File: src/rtl/spell_mem_router_if.sv
// spell_mem_router_if: CPU-side request/response plus internal-memory and IO target buses
interface spell_mem_router_if #(
  parameter int ADDR_W = 8,
  parameter int DATA_W = 8
);
  logic              select;
  logic              write;
  logic              memory_type_data;
  logic [ADDR_W-1:0] addr;
  logic [DATA_W-1:0] data_in;
  logic [DATA_W-1:0] data_out;
  logic              data_ready;
  logic              bus_error;
  logic              mem_select;
  logic              mem_write;
  logic              mem_type_data;
  logic [ADDR_W-1:0] mem_addr;
  logic [DATA_W-1:0] mem_wdata;
  logic [DATA_W-1:0] mem_rdata;
  logic              mem_ready;
  logic              io_select;
  logic              io_write;
  logic [ADDR_W-1:0] io_addr;
  logic [DATA_W-1:0] io_wdata;
  logic [DATA_W-1:0] io_rdata;
  logic              io_ready;
  modport slave (
    input  select, write, memory_type_data, addr, data_in,
    output data_out, data_ready, bus_error,
    output mem_select, mem_write, mem_type_data, mem_addr, mem_wdata,
    input  mem_rdata, mem_ready,
    output io_select, io_write, io_addr, io_wdata,
    input  io_rdata, io_ready
  );
  modport master (
    output select, write, memory_type_data, addr, data_in,
    input  data_out, data_ready, bus_error,
    input  mem_select, mem_write, mem_type_data, mem_addr, mem_wdata,
    output mem_rdata, mem_ready,
    input  io_select, io_write, io_addr, io_wdata,
    output io_rdata, io_ready
  );
endinterface

File: src/rtl/spell_mem_router.sv
// spell_mem_router: routes one CPU access to internal memory or the IO window, with a wait timeout
module spell_mem_router #(
  parameter int ADDR_W   = 8,
  parameter int DATA_W   = 8,
  parameter int IO_BASE  = 'h20,
  parameter int IO_LIMIT = 'h60,
  parameter int TIMEOUT  = 15
) (
  input logic clk,
  input logic rst,
  spell_mem_router_if.slave bus
);
  typedef enum logic [1:0] {IDLE, MEM, IO, DONE} state_t;
  localparam logic [ADDR_W-1:0] BASE  = ADDR_W'(IO_BASE);
  localparam logic [ADDR_W-1:0] LIMIT = ADDR_W'(IO_LIMIT);
  localparam logic [7:0]        TO    = 8'(TIMEOUT);
  state_t            state_q, state_d;
  logic [ADDR_W-1:0] addr_q, addr_d;
  logic [DATA_W-1:0] wdata_q, wdata_d, dout_q, dout_d;
  logic              write_q, write_d, type_q, type_d;
  logic              rdy_q, rdy_d, err_q, err_d, msel_q, msel_d, isel_q, isel_d;
  logic [7:0]        cnt_q, cnt_d;
  logic              in_io, in_tgt, ready;
  logic [DATA_W-1:0] rdata;
  // an empty window (BASE >= LIMIT) falls out of the two unsigned compares
  assign in_io  = bus.memory_type_data && bus.addr >= BASE && bus.addr < LIMIT;
  assign in_tgt = state_q == MEM || state_q == IO;
  assign ready  = state_q == IO ? bus.io_ready : bus.mem_ready;
  assign rdata  = state_q == IO ? bus.io_rdata : bus.mem_rdata;
  always_comb begin
    state_d = state_q;
    addr_d  = addr_q;
    wdata_d = wdata_q;
    write_d = write_q;
    type_d  = type_q;
    dout_d  = dout_q;
    err_d   = err_q;
    cnt_d   = cnt_q;
    rdy_d   = 1'b0;
    if (state_q == IDLE && bus.select) begin
      addr_d  = bus.addr;
      wdata_d = bus.data_in;
      write_d = bus.write;
      type_d  = bus.memory_type_data;
      err_d   = 1'b0;
      cnt_d   = 8'd0;
      state_d = in_io ? IO : MEM;
    end else if (in_tgt && ready) begin
      dout_d  = write_q ? dout_q : rdata;
      rdy_d   = 1'b1;
      state_d = DONE;
    end else if (in_tgt) begin
      cnt_d = cnt_q + 8'd1;
      if (cnt_d == TO) begin
        dout_d  = '1;
        err_d   = 1'b1;
        rdy_d   = 1'b1;
        state_d = DONE;
      end
    end else if (state_q == DONE && !bus.select) begin
      state_d = IDLE;
    end
    msel_d = state_d == MEM;
    isel_d = state_d == IO;
  end
  always_ff @(posedge clk) begin
    if (rst) begin
      state_q <= IDLE;
      addr_q  <= '0;
      wdata_q <= '0;
      write_q <= 1'b0;
      type_q  <= 1'b0;
      dout_q  <= '0;
      rdy_q   <= 1'b0;
      err_q   <= 1'b0;
      msel_q  <= 1'b0;
      isel_q  <= 1'b0;
      cnt_q   <= 8'd0;
    end else begin
      state_q <= state_d;
      addr_q  <= addr_d;
      wdata_q <= wdata_d;
      write_q <= write_d;
      type_q  <= type_d;
      dout_q  <= dout_d;
      rdy_q   <= rdy_d;
      err_q   <= err_d;
      msel_q  <= msel_d;
      isel_q  <= isel_d;
      cnt_q   <= cnt_d;
    end
  end
  assign bus.data_out      = dout_q;
  assign bus.data_ready    = rdy_q;
  assign bus.bus_error     = err_q;
  assign bus.mem_select    = msel_q;
  assign bus.mem_write     = write_q;
  assign bus.mem_type_data = type_q;
  assign bus.mem_addr      = addr_q;
  assign bus.mem_wdata     = wdata_q;
  assign bus.io_select     = isel_q;
  assign bus.io_write      = write_q;
  assign bus.io_addr       = addr_q;
  assign bus.io_wdata      = wdata_q;
endmodule

File: src/flat_wrapper.sv
// flat-port wrapper written by rule: the top's interface ports become plain ports
module spell_mem_router_flat 
#(
  parameter int ADDR_W   = 8,
  parameter int DATA_W   = 8,
  parameter int IO_BASE  = 'h20,
  parameter int IO_LIMIT = 'h60,
  parameter int TIMEOUT  = 15
)
  (clk, rst, bus_select, bus_write, bus_memory_type_data, bus_addr, bus_data_in, bus_data_out, bus_data_ready, bus_bus_error, bus_mem_select, bus_mem_write, bus_mem_type_data, bus_mem_addr, bus_mem_wdata, bus_mem_rdata, bus_mem_ready, bus_io_select, bus_io_write, bus_io_addr, bus_io_wdata, bus_io_rdata, bus_io_ready);
  spell_mem_router_if #(.ADDR_W(ADDR_W), .DATA_W(DATA_W)) bus_i ();
  input logic clk;
  input logic rst;
  input wire logic [$bits(bus_i.select)-1:0] bus_select;
  input wire logic [$bits(bus_i.write)-1:0] bus_write;
  input wire logic [$bits(bus_i.memory_type_data)-1:0] bus_memory_type_data;
  input wire logic [$bits(bus_i.addr)-1:0] bus_addr;
  input wire logic [$bits(bus_i.data_in)-1:0] bus_data_in;
  output wire logic [$bits(bus_i.data_out)-1:0] bus_data_out;
  output wire logic [$bits(bus_i.data_ready)-1:0] bus_data_ready;
  output wire logic [$bits(bus_i.bus_error)-1:0] bus_bus_error;
  output wire logic [$bits(bus_i.mem_select)-1:0] bus_mem_select;
  output wire logic [$bits(bus_i.mem_write)-1:0] bus_mem_write;
  output wire logic [$bits(bus_i.mem_type_data)-1:0] bus_mem_type_data;
  output wire logic [$bits(bus_i.mem_addr)-1:0] bus_mem_addr;
  output wire logic [$bits(bus_i.mem_wdata)-1:0] bus_mem_wdata;
  input wire logic [$bits(bus_i.mem_rdata)-1:0] bus_mem_rdata;
  input wire logic [$bits(bus_i.mem_ready)-1:0] bus_mem_ready;
  output wire logic [$bits(bus_i.io_select)-1:0] bus_io_select;
  output wire logic [$bits(bus_i.io_write)-1:0] bus_io_write;
  output wire logic [$bits(bus_i.io_addr)-1:0] bus_io_addr;
  output wire logic [$bits(bus_i.io_wdata)-1:0] bus_io_wdata;
  input wire logic [$bits(bus_i.io_rdata)-1:0] bus_io_rdata;
  input wire logic [$bits(bus_i.io_ready)-1:0] bus_io_ready;
  assign bus_i.select = bus_select;
  assign bus_i.write = bus_write;
  assign bus_i.memory_type_data = bus_memory_type_data;
  assign bus_i.addr = bus_addr;
  assign bus_i.data_in = bus_data_in;
  assign bus_data_out = bus_i.data_out;
  assign bus_data_ready = bus_i.data_ready;
  assign bus_bus_error = bus_i.bus_error;
  assign bus_mem_select = bus_i.mem_select;
  assign bus_mem_write = bus_i.mem_write;
  assign bus_mem_type_data = bus_i.mem_type_data;
  assign bus_mem_addr = bus_i.mem_addr;
  assign bus_mem_wdata = bus_i.mem_wdata;
  assign bus_i.mem_rdata = bus_mem_rdata;
  assign bus_i.mem_ready = bus_mem_ready;
  assign bus_io_select = bus_i.io_select;
  assign bus_io_write = bus_i.io_write;
  assign bus_io_addr = bus_i.io_addr;
  assign bus_io_wdata = bus_i.io_wdata;
  assign bus_i.io_rdata = bus_io_rdata;
  assign bus_i.io_ready = bus_io_ready;
  spell_mem_router #(.ADDR_W(ADDR_W), .DATA_W(DATA_W), .IO_BASE(IO_BASE), .IO_LIMIT(IO_LIMIT), .TIMEOUT(TIMEOUT)) u_core (.clk(clk), .rst(rst), .bus(bus_i));
endmodule
File: config.mk
export PLATFORM = asap7
export DESIGN_NAME = spell_mem_router_flat
export DESIGN_NICKNAME = d
export VERILOG_FILES = /design/src/rtl/spell_mem_router_if.sv /design/src/rtl/spell_mem_router.sv /design/src/flat_wrapper.sv
export SDC_FILE = /design/constraint.sdc
export NUM_CORES = 1
export LEC_CHECK = 0
export ABC_CLOCK_PERIOD_IN_PS = 744
export BUFFER_PORTS_ARGS = -buffer_cell BUFx2_ASAP7_75t_R
export CAP_MARGIN = 20
export CORE_MARGIN = 0.5
export CORE_UTILIZATION = 54
export CORNER = TC
export DETAILED_ROUTE_END_ITERATION = 8
export PLACE_DENSITY = 0.86
export SLEW_MARGIN = 40
export SYNTH_ARGS = -nofsm -noshare
export SYNTH_HDL_FRONTEND = slang
export SYNTH_SLANG_ARGS = --single-unit
File: constraint.sdc
# times in ps, capacitances in fF
create_clock -name clk -period 744 [get_ports clk]
set_clock_uncertainty 20 [all_clocks]
set_input_delay 74.4 -clock clk [delete_from_list [all_inputs] [get_ports clk]]
set_output_delay 74.4 -clock clk [all_outputs]
set_load 2 [all_outputs]
==> metrics.md, run 1 <==
| Metric | Value |
|---|---|
| IO buf count | 85 |
| Largest net degree at the start of global routing | 23 |
| Dominant cell type by area after synthesis | DFFHQNx1 |
| DR iter-0 viols | 27 |
| CTS Buf Count | 5 |
| Max_slew headroom | 51.34% |
| Critical path buffers and inverters | 0 |
| Post-synth top area share | 40.18% |
| Yosys cell types | 23 |
| Setup Crit Path Kind | reg -> reg |
| Sequential area share after synthesis | 40.18% |
| P_int | 0.1078 mW |
| Worst stage delay on the critical path | 118 ps |
| Global-route usage over all layers | 9.638% |
| Post CTS Setup Buffer Count | 0 |
| Clk buf depth | 2 |
| Io pins | 86 |
| DIE AREA | 69.41 um2 |
| # rows | 27 |
| Dpl hpwl | 388 um |
| CTS tree | built |
| Gate power share | 28.9% |
| Final WS setup | 368.9 ps |
| CP Max Fanout | 22 |
| Clk slew on worst S/H paths | 36 ps |
| Ratio of cells with drive above 1 in the final layout | 45.89% |
| Most used flip-flop cell after synthesis | DFFHQNx1 |
| Vias | 2144 |
| Die height | 8.331 um |
| Warnings, synthesis | 1 |
| Cells along the critical path | AND3x1 -> NOR2x1 -> OA211x2 |
| Area contributors post-synth | DFFHQNx1 (40%), OR3x1 (9.0%), OA211x2 (8.0%) |
| M4 usage | 3.339% |
| Min-delay worst type | in -> reg |
| Routed vias/inst | 6.197 |
| CP max-delay cell | DFFHQNx1 |
| #FFs+latches synth | 40 |
| GR Util M2 | 21.43% |
| WP data required | 775 ps |
| Gate count after technology mapping | 228 |
| Fmax | 2.666 GHz |
| GR Util M3 | 18.14% |
| Pre-CTS WS | 376.1 ps |
| H-tree depth | 2 |
| Crit path time final | 375.1 ps |
| Area Growth Syn to Fin | 21.65% |
| Initial Util | 54.62% |
| Core area | 53.14 um2 |
| Placed insts | 338 |
| Layer with the highest usage | M2 |
| Worst vdd ir | 935.4 uV |
| Power per Cell Area | 4441 nW/um2 |
| Syn Area/Cell | 0.1273 um2 |
| Post-synth ARST share | 0% |
| CP top delay family | simple AND/OR/NAND/NOR gates |
| First-pass GRT wire length | 839 um |
| Post-Layout Cell Count | 346 |
| Final Setup Violations | 0 |
| Detail Route Antenna Nets | 0 |
| Clock network power share | 22.4% |
| CP Capture Type | flip-flop |
| Post-route setup TNS | 0 ps |
| Root Driver | BUFx2 |
| Startpoint Class | flip-flop |
| Period utilization | 50.42% |
| Net Sw Power | 0.04898 mW |
| Vias in the first global route | 2103 |
| Mapped Area | 29.03 um2 |
| Worst Tran Pin Value | 155.7 ps |
| Residual DRC count | 0 |
| Crit path DAT | 406 ps |
| Post-CTS Resized | 0 |
| LEAKAGE | 29.92 nW |
| Worst-skew pair later-pin latency | 54 ps |
| Max Cap Viol | 0 |
| Max-slew violation count | 0 |
| Die Wd | 8.331 um |
| Drt total wl | 514 um |
| Post-layout nets | 330 |
| Syn nets | 267 |
| Routed wire length per instance | 1.486 um |
| TritonRoute pass-1 iters | 4 |
| Seq pwr share | 48.7% |
| Sw frac | 31.23% |
| Antenna Cells | 0 |
| RSZ-0062 raised after global routing | no |
| Final Hold Fails | 0 |
| Clock sinks | 40 |
| Routability Congestion | 0.4896 |
| Status | finished clean |
| CTS Hold Bufs | 0 |
| Grt ovf | 0 |
==> synthesized netlist by cell type (2+ instances only) <==
master,count
AND2x2,6
AND3x1,8
AO21x1,6
AOI211x1,2
AOI221x1,9
BUFx2,27
BUFx4f,2
DFFHQNx1,40
INVx1,36
NAND2x1,6
NOR2x1,5
OA211x2,20
OA21x2,2
OAI21x1,14
OR2x2,5
OR3x1,30
XNOR2x2,2
XOR2x2,3
==> worst paths after layout <==
path | startpoint | end | slack (ps) | depth (start not counted)
max reg2reg | u_core.state_q[1]$_SDFF_PP0_ | u_core.cnt_q[3]$_SDFFE_PP0P_ | 369 | 3
min reg2reg | u_core.bus.data_out[3]$_SDFFE_PP0P_ | u_core.bus.data_out[3]$_SDFFE_PP0P_ | 38 | 1
max | u_core.state_q[1]$_SDFF_PP0_ | u_core.cnt_q[3]$_SDFFE_PP0P_ | 369 | 3
min | bus_mem_rdata[6] | u_core.bus.data_out[6]$_SDFFE_PP0P_ | 23 | 3
==> placed cells by master, fill, tap and decap left out, drive strengths merged, types with 3 or more instances in the layout <==
master	count
OR2	5
NOR2	6
AND2	6
AOI221	9
OAI21	14
XOR2	3
NAND2	6
OR3	30
BUF	92
AND3	8
DFFHQN	40
AO21	6
INV	38
OA211	20
==> worst reg2reg max path: stages, from the launching register on <==
cell,delay (ps)
DFFHQNx1,118
AND3x1,110
NOR2x1,64
OA211x2,61
==> state kept, by name (all words and copies together), names as in the netlist <==
name / flops
u_core.bus.bus_error: 1
u_core.bus.data_out: 8
u_core.bus.data_ready: 1
u_core.bus.io_addr: 8
u_core.bus.io_select: 1
u_core.bus.io_wdata: 8
u_core.bus.io_write: 1
u_core.bus.mem_select: 1
u_core.bus.mem_type_data: 1
u_core.cnt_q: 8
u_core.state_q: 2
==> layout make-up <==
cell class,instances,area [um2]
clock buffer,7,0.6415
clock inverter,1,0.07290
fill,302,17.83
inverter,37,1.633
multi-input combinational,122,13.53
sequential,40,11.66
tap,54,1.575
timing repair buffer,85,6.197
==> through the flow <==
stage	hold WS (ps)	util, %	power (mW)	area (um2)
final	23.11	66.45	0.1568	35.31
after detailed placement	38.65	65.10	0.1248	34.60
after floorplan	35.78	-	0.1141	29.03
after global routing	19.92	66.45	0.1617	35.31
after global placement	38.11	65.10	0.1242	34.60
after CTS	22.56	66.45	0.1574	35.31
==> logic make-up (layout without fill, tap and decap cells) <==
| group | count (synthesis) | after routing | share of synthesized area, % |
|---|---|---|---|
| DFF | 40 | 40 | 40.18 |
| AOI/OAI and AO/OA | 54 | 54 | 24.51 |
| xor gates and xnor gates | 5 | 5 | 2.762 |
| buffers and inverters | 66 | 130 | 13.21 |
| and+or+nand+nor | 63 | 63 | 19.34 |
==> layer usage <==
metal / part of all wire, % / wire, um
M7: 0 / 0
M6: 0 / 0
M5: 4.9 / 25
M4: 12 / 60
M3: 46 / 234
M2: 38 / 193
==> power groups by stage <==
stage          clock, mW  sequential [mW]  combinational, mW
5_1_grt           0.0374           0.0767             0.0476
2_1_floorplan          0           0.0772             0.0368
3_3_place_gp           0           0.0792             0.0451
3_5_place_dp           0           0.0792             0.0456
6_report          0.0351           0.0764             0.0454
4_1_cts           0.0354           0.0764             0.0457
No activity file was read; power rests on OpenSTA's default activity.
==> run 2, diff against run 1 <==
Settings changed: ABC_AREA from default to 1, ABC_CLOCK_PERIOD_IN_PS 744 to 300, CORE_UTILIZATION 54 to 46, PLACE_DENSITY 0.86 to 0.77.
Clock period 744 ps to 300 ps, I/O delays scaled along.
==> metrics.md, run 2 <==
| Metric | Value |
|---|---|
| Routed wire length per instance | 1.380 um |
| #FFs+latches synth | 40 |
| Warnings, synthesis | 1 |
| Core area | 66.92 um2 |
| TritonRoute pass-1 iters | 2 |
| Max-slew violation count | 0 |
| Worst vdd ir | 3545 uV |
| Global-route usage over all layers | 9.549% |
| # rows | 30 |
| Post-synthesis simple-gate area fraction | 22.63% |
| Final Hold Fails | 0 |
| Post-synth top area share | 36.58% |
| Most frequent cells in the layout | BUFx2 (138), INVx1 (49), OA21x2 (41), DFFHQNx1 (39), BUFx3 (22) |
| M4 WL | 56 um |
| Dominant cell type by area after synthesis | DFFHQNx1 |
| Initial Util | 47.65% |
| Die Wd | 9.325 um |
| Min-delay worst type | in -> reg |
| Routed vias/inst | 5.657 |
| Adder-Cell Fraction of Synth Area | 0% |
| DR iter-0 viols | 37 |
| Most used flip-flop cell after synthesis | DFFHQNx1 |
| Setup Crit Path Kind | reg -> reg |
| Yosys cell types | 28 |
| Clk slew on worst S/H paths | 41 ps |
| CP Max Fanout | 4 |
| Xor/xnor share of the synthesized area | 1.006% |
| Pre-CTS WS | -4.839 ps |
| IO buf count | 85 |
| Vias in the first global route | 2593 |
| Io pins | 86 |
| Detail Route Antenna Nets | 0 |
| Leading cell type in the layout, fill and taps excluded | BUFx2 |
| Worst Tran Pin Value | 66.78 ps |
| Ratio of cells with drive above 1 in the final layout | 61.79% |
| Post-layout nets | 441 |
| Critical path buffers and inverters | 0 |
| Final WS setup | -6.175 ps |
| Clock sinks | 40 |
| Cells along the critical path | NAND2x2 -> NAND2x1 -> OAI21x1 -> NOR2x1 -> NAND2x1 -> NOR2x1 -> XOR2x2 -> NOR2x1 |
| Period utilization | 102.1% |
| CTS tree | built |
| Worst-skew pair later-pin latency | 55 ps |
| RSZ-0062 raised after global routing | yes |
| Tot Pwr | 0.5701 mW |
| WL M2 | 238 um |
| Hold path start | rst |
| Crit path launch | u_core.state_q[0]$_SDFF_PP0_ |
| # fillers | 346 |
| Crit path time final | 306.2 ps |
| Max_slew headroom | 79.13% |
| H-tree depth | 2 |
| LEAKAGE | 43.56 nW |
| R2R Path Start | u_core.state_q[0]$_SDFF_PP0_ |
| Post-synth ARST share | 0% |
| Drt total wl | 639 um |
| Worst stage delay on the critical path | 81 ps |
| CP top delay family | simple AND/OR/NAND/NOR gates |
| Largest net degree at the start of global routing | 19 |
| Fmax | 3.266 GHz |
| Antenna Cells | 0 |
| WP data required | 323 ps |
| Status | complete, but fails checks |
| First-pass GRT wire length | 1076 um |
| Clk buf depth | 2 |
| Startpoint Class | flip-flop |
| Main combinational cell family by area after synthesis | compound AO/OA/AOI/OAI gates |
| Dpl hpwl | 433.7 um |
| Final Setup Violations | 10 |
| CP max-delay cell | DFFHQNx2 |
| Max Cap Viol | 0 |
| Synth top cells by count | INVx1 (51), OA21x2 (41), DFFHQNx1 (40), BUFx2 (22), AO21x1 (18) |
| Most frequent cell after synthesis | INVx1 |
| Power per Cell Area | 12500 nW/um2 |
| Root Driver | BUFx2 |
| CTS Buf Count | 5 |
| Routability Congestion | 0.5121 |
| Residual DRC count | 0 |
| Mapped Area | 31.89 um2 |
| Vias | 2619 |
| Die height | 9.325 um |
| Gate count after technology mapping | 262 |
| Grt ovf | 0 |
| Area contributors post-synth | DFFHQNx1 (37%), OA21x2 (13%), INVx1 (7.0%) |
| Violations in the final reports | negative setup slack |
| Syn Area/Cell | 0.1217 um2 |
| Cell mode on critical path | NOR2x1 |
| CP Capture Type | flip-flop |
| Area Growth Syn to Fin | 43.03% |
| Sequential area share after synthesis | 36.58% |
| DIE AREA | 86.96 um2 |
| Crit path DAT | 329 ps |
| Syn nets | 301 |
| Compound-Gate Fraction of Synth Area | 25.42% |
| M3 Routed Length | 316 um |
## run 2: changes by cell type after synthesis, sizes merged, moves of 10 or more
cell,previous run,this run
OA211,20,2
NAND2,6,16
OR3,30,0
INV,37,54
NOR2,6,22
OA21,2,41
AO21,6,18
## run 2: worst register-to-register path, stage delays in order, from the launching register on
cell and delay [ps]:
DFFHQNx2 81, NAND2x2 29, NAND2x1 16, OAI21x1 19
NOR2x1 35, NAND2x1 32, NOR2x1 21, XOR2x2 31
NOR2x1 9
## run 2: layer usage
layer,part of all wire [%],up-vias,global-route usage (%)
M5,4.4,0,3.182
M3,49,169,19.33
M2,37,1314,21.03
M1,-,1083,-
M4,8.8,53,3.009
M6,0,0,0
M7,0,-,0
## run 2: area by class of cell
| type | instances | area [um2] | area share, % |
|---|---|---|---|
| inverter | 54 | 2.508 | 5.499 |
| clock buffer | 8 | 1.356 | 2.973 |
| timing repair buffer | 157 | 11.91 | 26.12 |
| sequential | 40 | 11.68 | 25.61 |
| multi-input combinational | 144 | 16.40 | 35.97 |
| tap | 60 | 1.750 | 3.836 |
## run 2: path summary, 6_finish.rpt
check                           cells after the start                           endpoint  slack [ps]
worst max-delay path                                8       u_core.cnt_q[5]$_SDFFE_PP0P_          -6
worst min-delay path                                4    u_core.bus.io_select$_SDFF_PP0_           2
worst max register to register                      8       u_core.cnt_q[5]$_SDFFE_PP0P_          -6
worst min register to register                      2  u_core.bus.bus_error$_SDFFE_PP0P_          45
## run 2: kinds of logic after synthesis
family                 count (synthesis)
AO/OA/AOI/OAI                         79
buffers and inverters                 79
AND/OR/NAND/NOR                       62
flip-flops                            40
XOR/XNOR                               2
## run 2: through the flow
step | hold slack, ps | utilization [%] | setup TNS, ps | cells | cell area, um2
6_report | 2.234 | 68.15 | -43.21 | 463 | 45.61
5_1_grt | 0.3911 | 68.15 | -131.8 | 463 | 45.61
4_1_cts | 0.7774 | 67.49 | -13.95 | 459 | 45.17
3_5_place_dp | 32.50 | 58.17 | -32.79 | 395 | 38.93
3_3_place_gp | 32.68 | 58.17 | -9.727 | 395 | 38.93
2_1_floorplan | 7.297 | - | 0 | 262 | 31.89
## run 2: timing repair
item                                   in CTS  in global routing
endpoints found under the hold margin      28                  1
setup buffers                               8                  3
hold buffers                               47                  1
pin swaps                                  10                  4
gates cloned                                1                  0
setup endpoints to repair                   9                 15
gates resized for setup                     9                  5
## run 2: report_power, final
group          switching (mW)  total [mW]  internal [mW]
registers              0.0115       0.202          0.190
logic                   0.112       0.224          0.111
clock network          0.0559       0.145         0.0889
total                   0.180       0.570          0.390
==> run 3, diff against run 2 <==
Settings changed: CELL_PAD_IN_SITES_DETAIL_PLACEMENT from default to 1, CELL_PAD_IN_SITES_GLOBAL_PLACEMENT from default to 1, CORE_UTILIZATION 46 to 35, PLACE_DENSITY 0.77 to default, PLACE_DENSITY_LB_ADDON from default to 0.1.
==> metrics.md, run 3 (same netlist as run 2, synthesis figures left out) <==
| Metric | Value |
|---|---|
| RSZ-0062 raised after global routing | yes |
| Die height | 10.54 um |
| Antenna Cells | 0 |
| Worst R2R End | u_core.bus.data_out[4]$_SDFFE_PP0P_ |
| Startpoint Class | flip-flop |
| CTS Buf Count | 5 |
| Power per Cell Area | 12260 nW/um2 |
| Detail Route Antenna Nets | 0 |
| Die Wd | 10.54 um |
| R2r setup slk | 5 ps |
| Drt total wl | 663 um |
| Final Hold Fails | 0 |
| GR Util M2 | 15.18% |
| DR iter-0 viols | 18 |
| Leading cell type in the layout, fill and taps excluded | BUFx2 |
| Max_slew headroom | 76.94% |
| Worst vdd ir | 3021 uV |
| Layer with the highest usage | M3 |
| Max-slew violation count | 0 |
| Ratio of cells with drive above 1 in the final layout | 61.80% |
| Dpl hpwl | 474.4 um |
| Routed wire length per instance | 1.378 um |
| Area of the multi-input gates | 15.88 um2 |
| # fillers | 709 |
| TritonRoute pass-1 iters | 2 |
| DIE AREA | 111.2 um2 |
| Vias in the first global route | 2686 |
| Status | finished clean |
| Post-layout nets | 449 |
| First-pass GRT wire length | 1073 um |
| Routability Congestion | 0.5206 |
| Area Growth Syn to Fin | 44.31% |
| GR Util M3 | 15.51% |
| Min-delay worst type | in -> reg |
| Residual DRC count | 0 |
| LEAKAGE | 43.59 nW |
| Tot Pwr | 0.5642 mW |
| Crit path time final | 294.9 ps |
| Hold EP | u_core.bus.io_addr[0]$_SDFFE_PP0P_ |
| Routed vias/inst | 5.412 |
| Core area | 89.81 um2 |
| Root Driver | BUFx2 |
| Largest net degree at the start of global routing | 19 |
| M4 WL | 42 um |
| Initial Util | 35.50% |
| CP Capture Type | flip-flop |
| Worst Tran Pin Value | 73.80 ps |
| H-tree depth | 2 |
| CP Max Fanout | 8 |
| R2R Path Start | u_core.state_q[0]$_SDFF_PP0_ |
| Hold path start | bus_addr[0] |
| # rows | 35 |
| IO buf count | 85 |
| Global-route usage over all layers | 7.420% |
| Clk buf depth | 2 |
| Clk slew on worst S/H paths | 40 ps |
| Worst hold stages | 4 |
| M4 usage | 2.817% |
| Max Cap Viol | 0 |
| Crit path DAT | 320 ps |
| Reg2reg path depth | 10 |
| Period utilization | 98.30% |
| Final Setup Violations | 0 |
| M3 Routed Length | 327 um |
| Most frequent cells in the layout | BUFx2 (147), INVx1 (49), OA21x2 (41), DFFHQNx1 (40), BUFx3 (22) |
| Final Util | 51.23% |
| Grt ovf | 0 |
| Worst-skew pair later-pin latency | 56 ps |
| Fmax | 3.391 GHz |
| WP data required | 325 ps |
| Reg area | 11.66 um2 |
| WL M2 | 262 um |
| Setup Crit Path Kind | reg -> reg |
| CTS tree | built |
| Io pins | 86 |
| Clock sinks | 40 |
| Vias | 2603 |
| Worst hold slack | 3.524 ps |
run 3: changes by cell type in the layout (fill, tap and decap cells not counted), sizes merged:
cell   change
NAND3      -1
BUF        +9
run 3: metrics by stage:
stage	cells	instance area [um2]	setup TNS [ps]	setup WS, ps
2_1_floorplan	262	31.89	0	0.9049
6_report	481	46.01	0	5.093
3_3_place_gp	408	39.42	-4.726	-1.193
3_5_place_dp	408	39.42	-13.64	-2.455
5_1_grt	481	46.01	-40.86	-5.834
4_1_cts	466	44.59	0	3.040
run 3: power by group:
group	switching, mW	internal, mW
sequential	0.0109	0.190
combinational	0.108	0.109
clock	0.0574	0.0889
run 3: per-layer routing:
metal,vias to the layer above,part of all wire [%]
M1,1097,-
M2,1333,40
M3,119,49
M4,54,6.3
M5,0,4.7
M6,0,0
M7,-,0
run 3: how the worst max path moves through the flow:
stage / start / end / cells past startpoint
6_report: u_core.state_q[0]$_SDFF_PP0_ / u_core.bus.data_out[4]$_SDFFE_PP0P_ / 10
5_1_grt: u_core.state_q[1]$_SDFF_PP0_ / u_core.bus.data_out[4]$_SDFFE_PP0P_ / 10
4_1_cts: u_core.state_q[1]$_SDFF_PP0_ / u_core.bus.data_out[2]$_SDFFE_PP0P_ / 10
3_5_place_dp: u_core.state_q[1]$_SDFF_PP0_ / u_core.bus.data_out[2]$_SDFFE_PP0P_ / 9
3_3_place_gp: u_core.state_q[1]$_SDFF_PP0_ / u_core.bus.data_out[1]$_SDFFE_PP0P_ / 9
2_1_floorplan: u_core.cnt_q[0]$_SDFFE_PP0P_ / u_core.bus.data_out[0]$_SDFFE_PP0P_ / 10
run 3: worst max-delay path, stage by stage, from the launching register on:
cell and delay (ps):
DFFHQNx1 80, NOR2x2 21, INVx2 13, AND2x4 24, INVx5 10, NAND2x2 13, OA21x2 28, NAND3x2 14
BUFx6f 23, AND2x2 24, NOR2x2 10
run 3: timing repair:
action	4_1_cts	5_1_grt
hold endpoints to repair	30	9
gates resized for setup	1	5
pin swaps	1	14
setup buffers	2	6
hold buffers	48	9
setup endpoints to repair	9	11
run 3: area by class of cell:
| class | instances | share of cell area [%] |
|---|---|---|
| multi-input cells | 143 | 34.51 |
| clock buffers | 8 | 2.947 |
| flip-flops and latches | 40 | 25.35 |
| inverters | 54 | 5.450 |
| well taps | 70 | 4.436 |
| repair buffers | 166 | 27.31 |
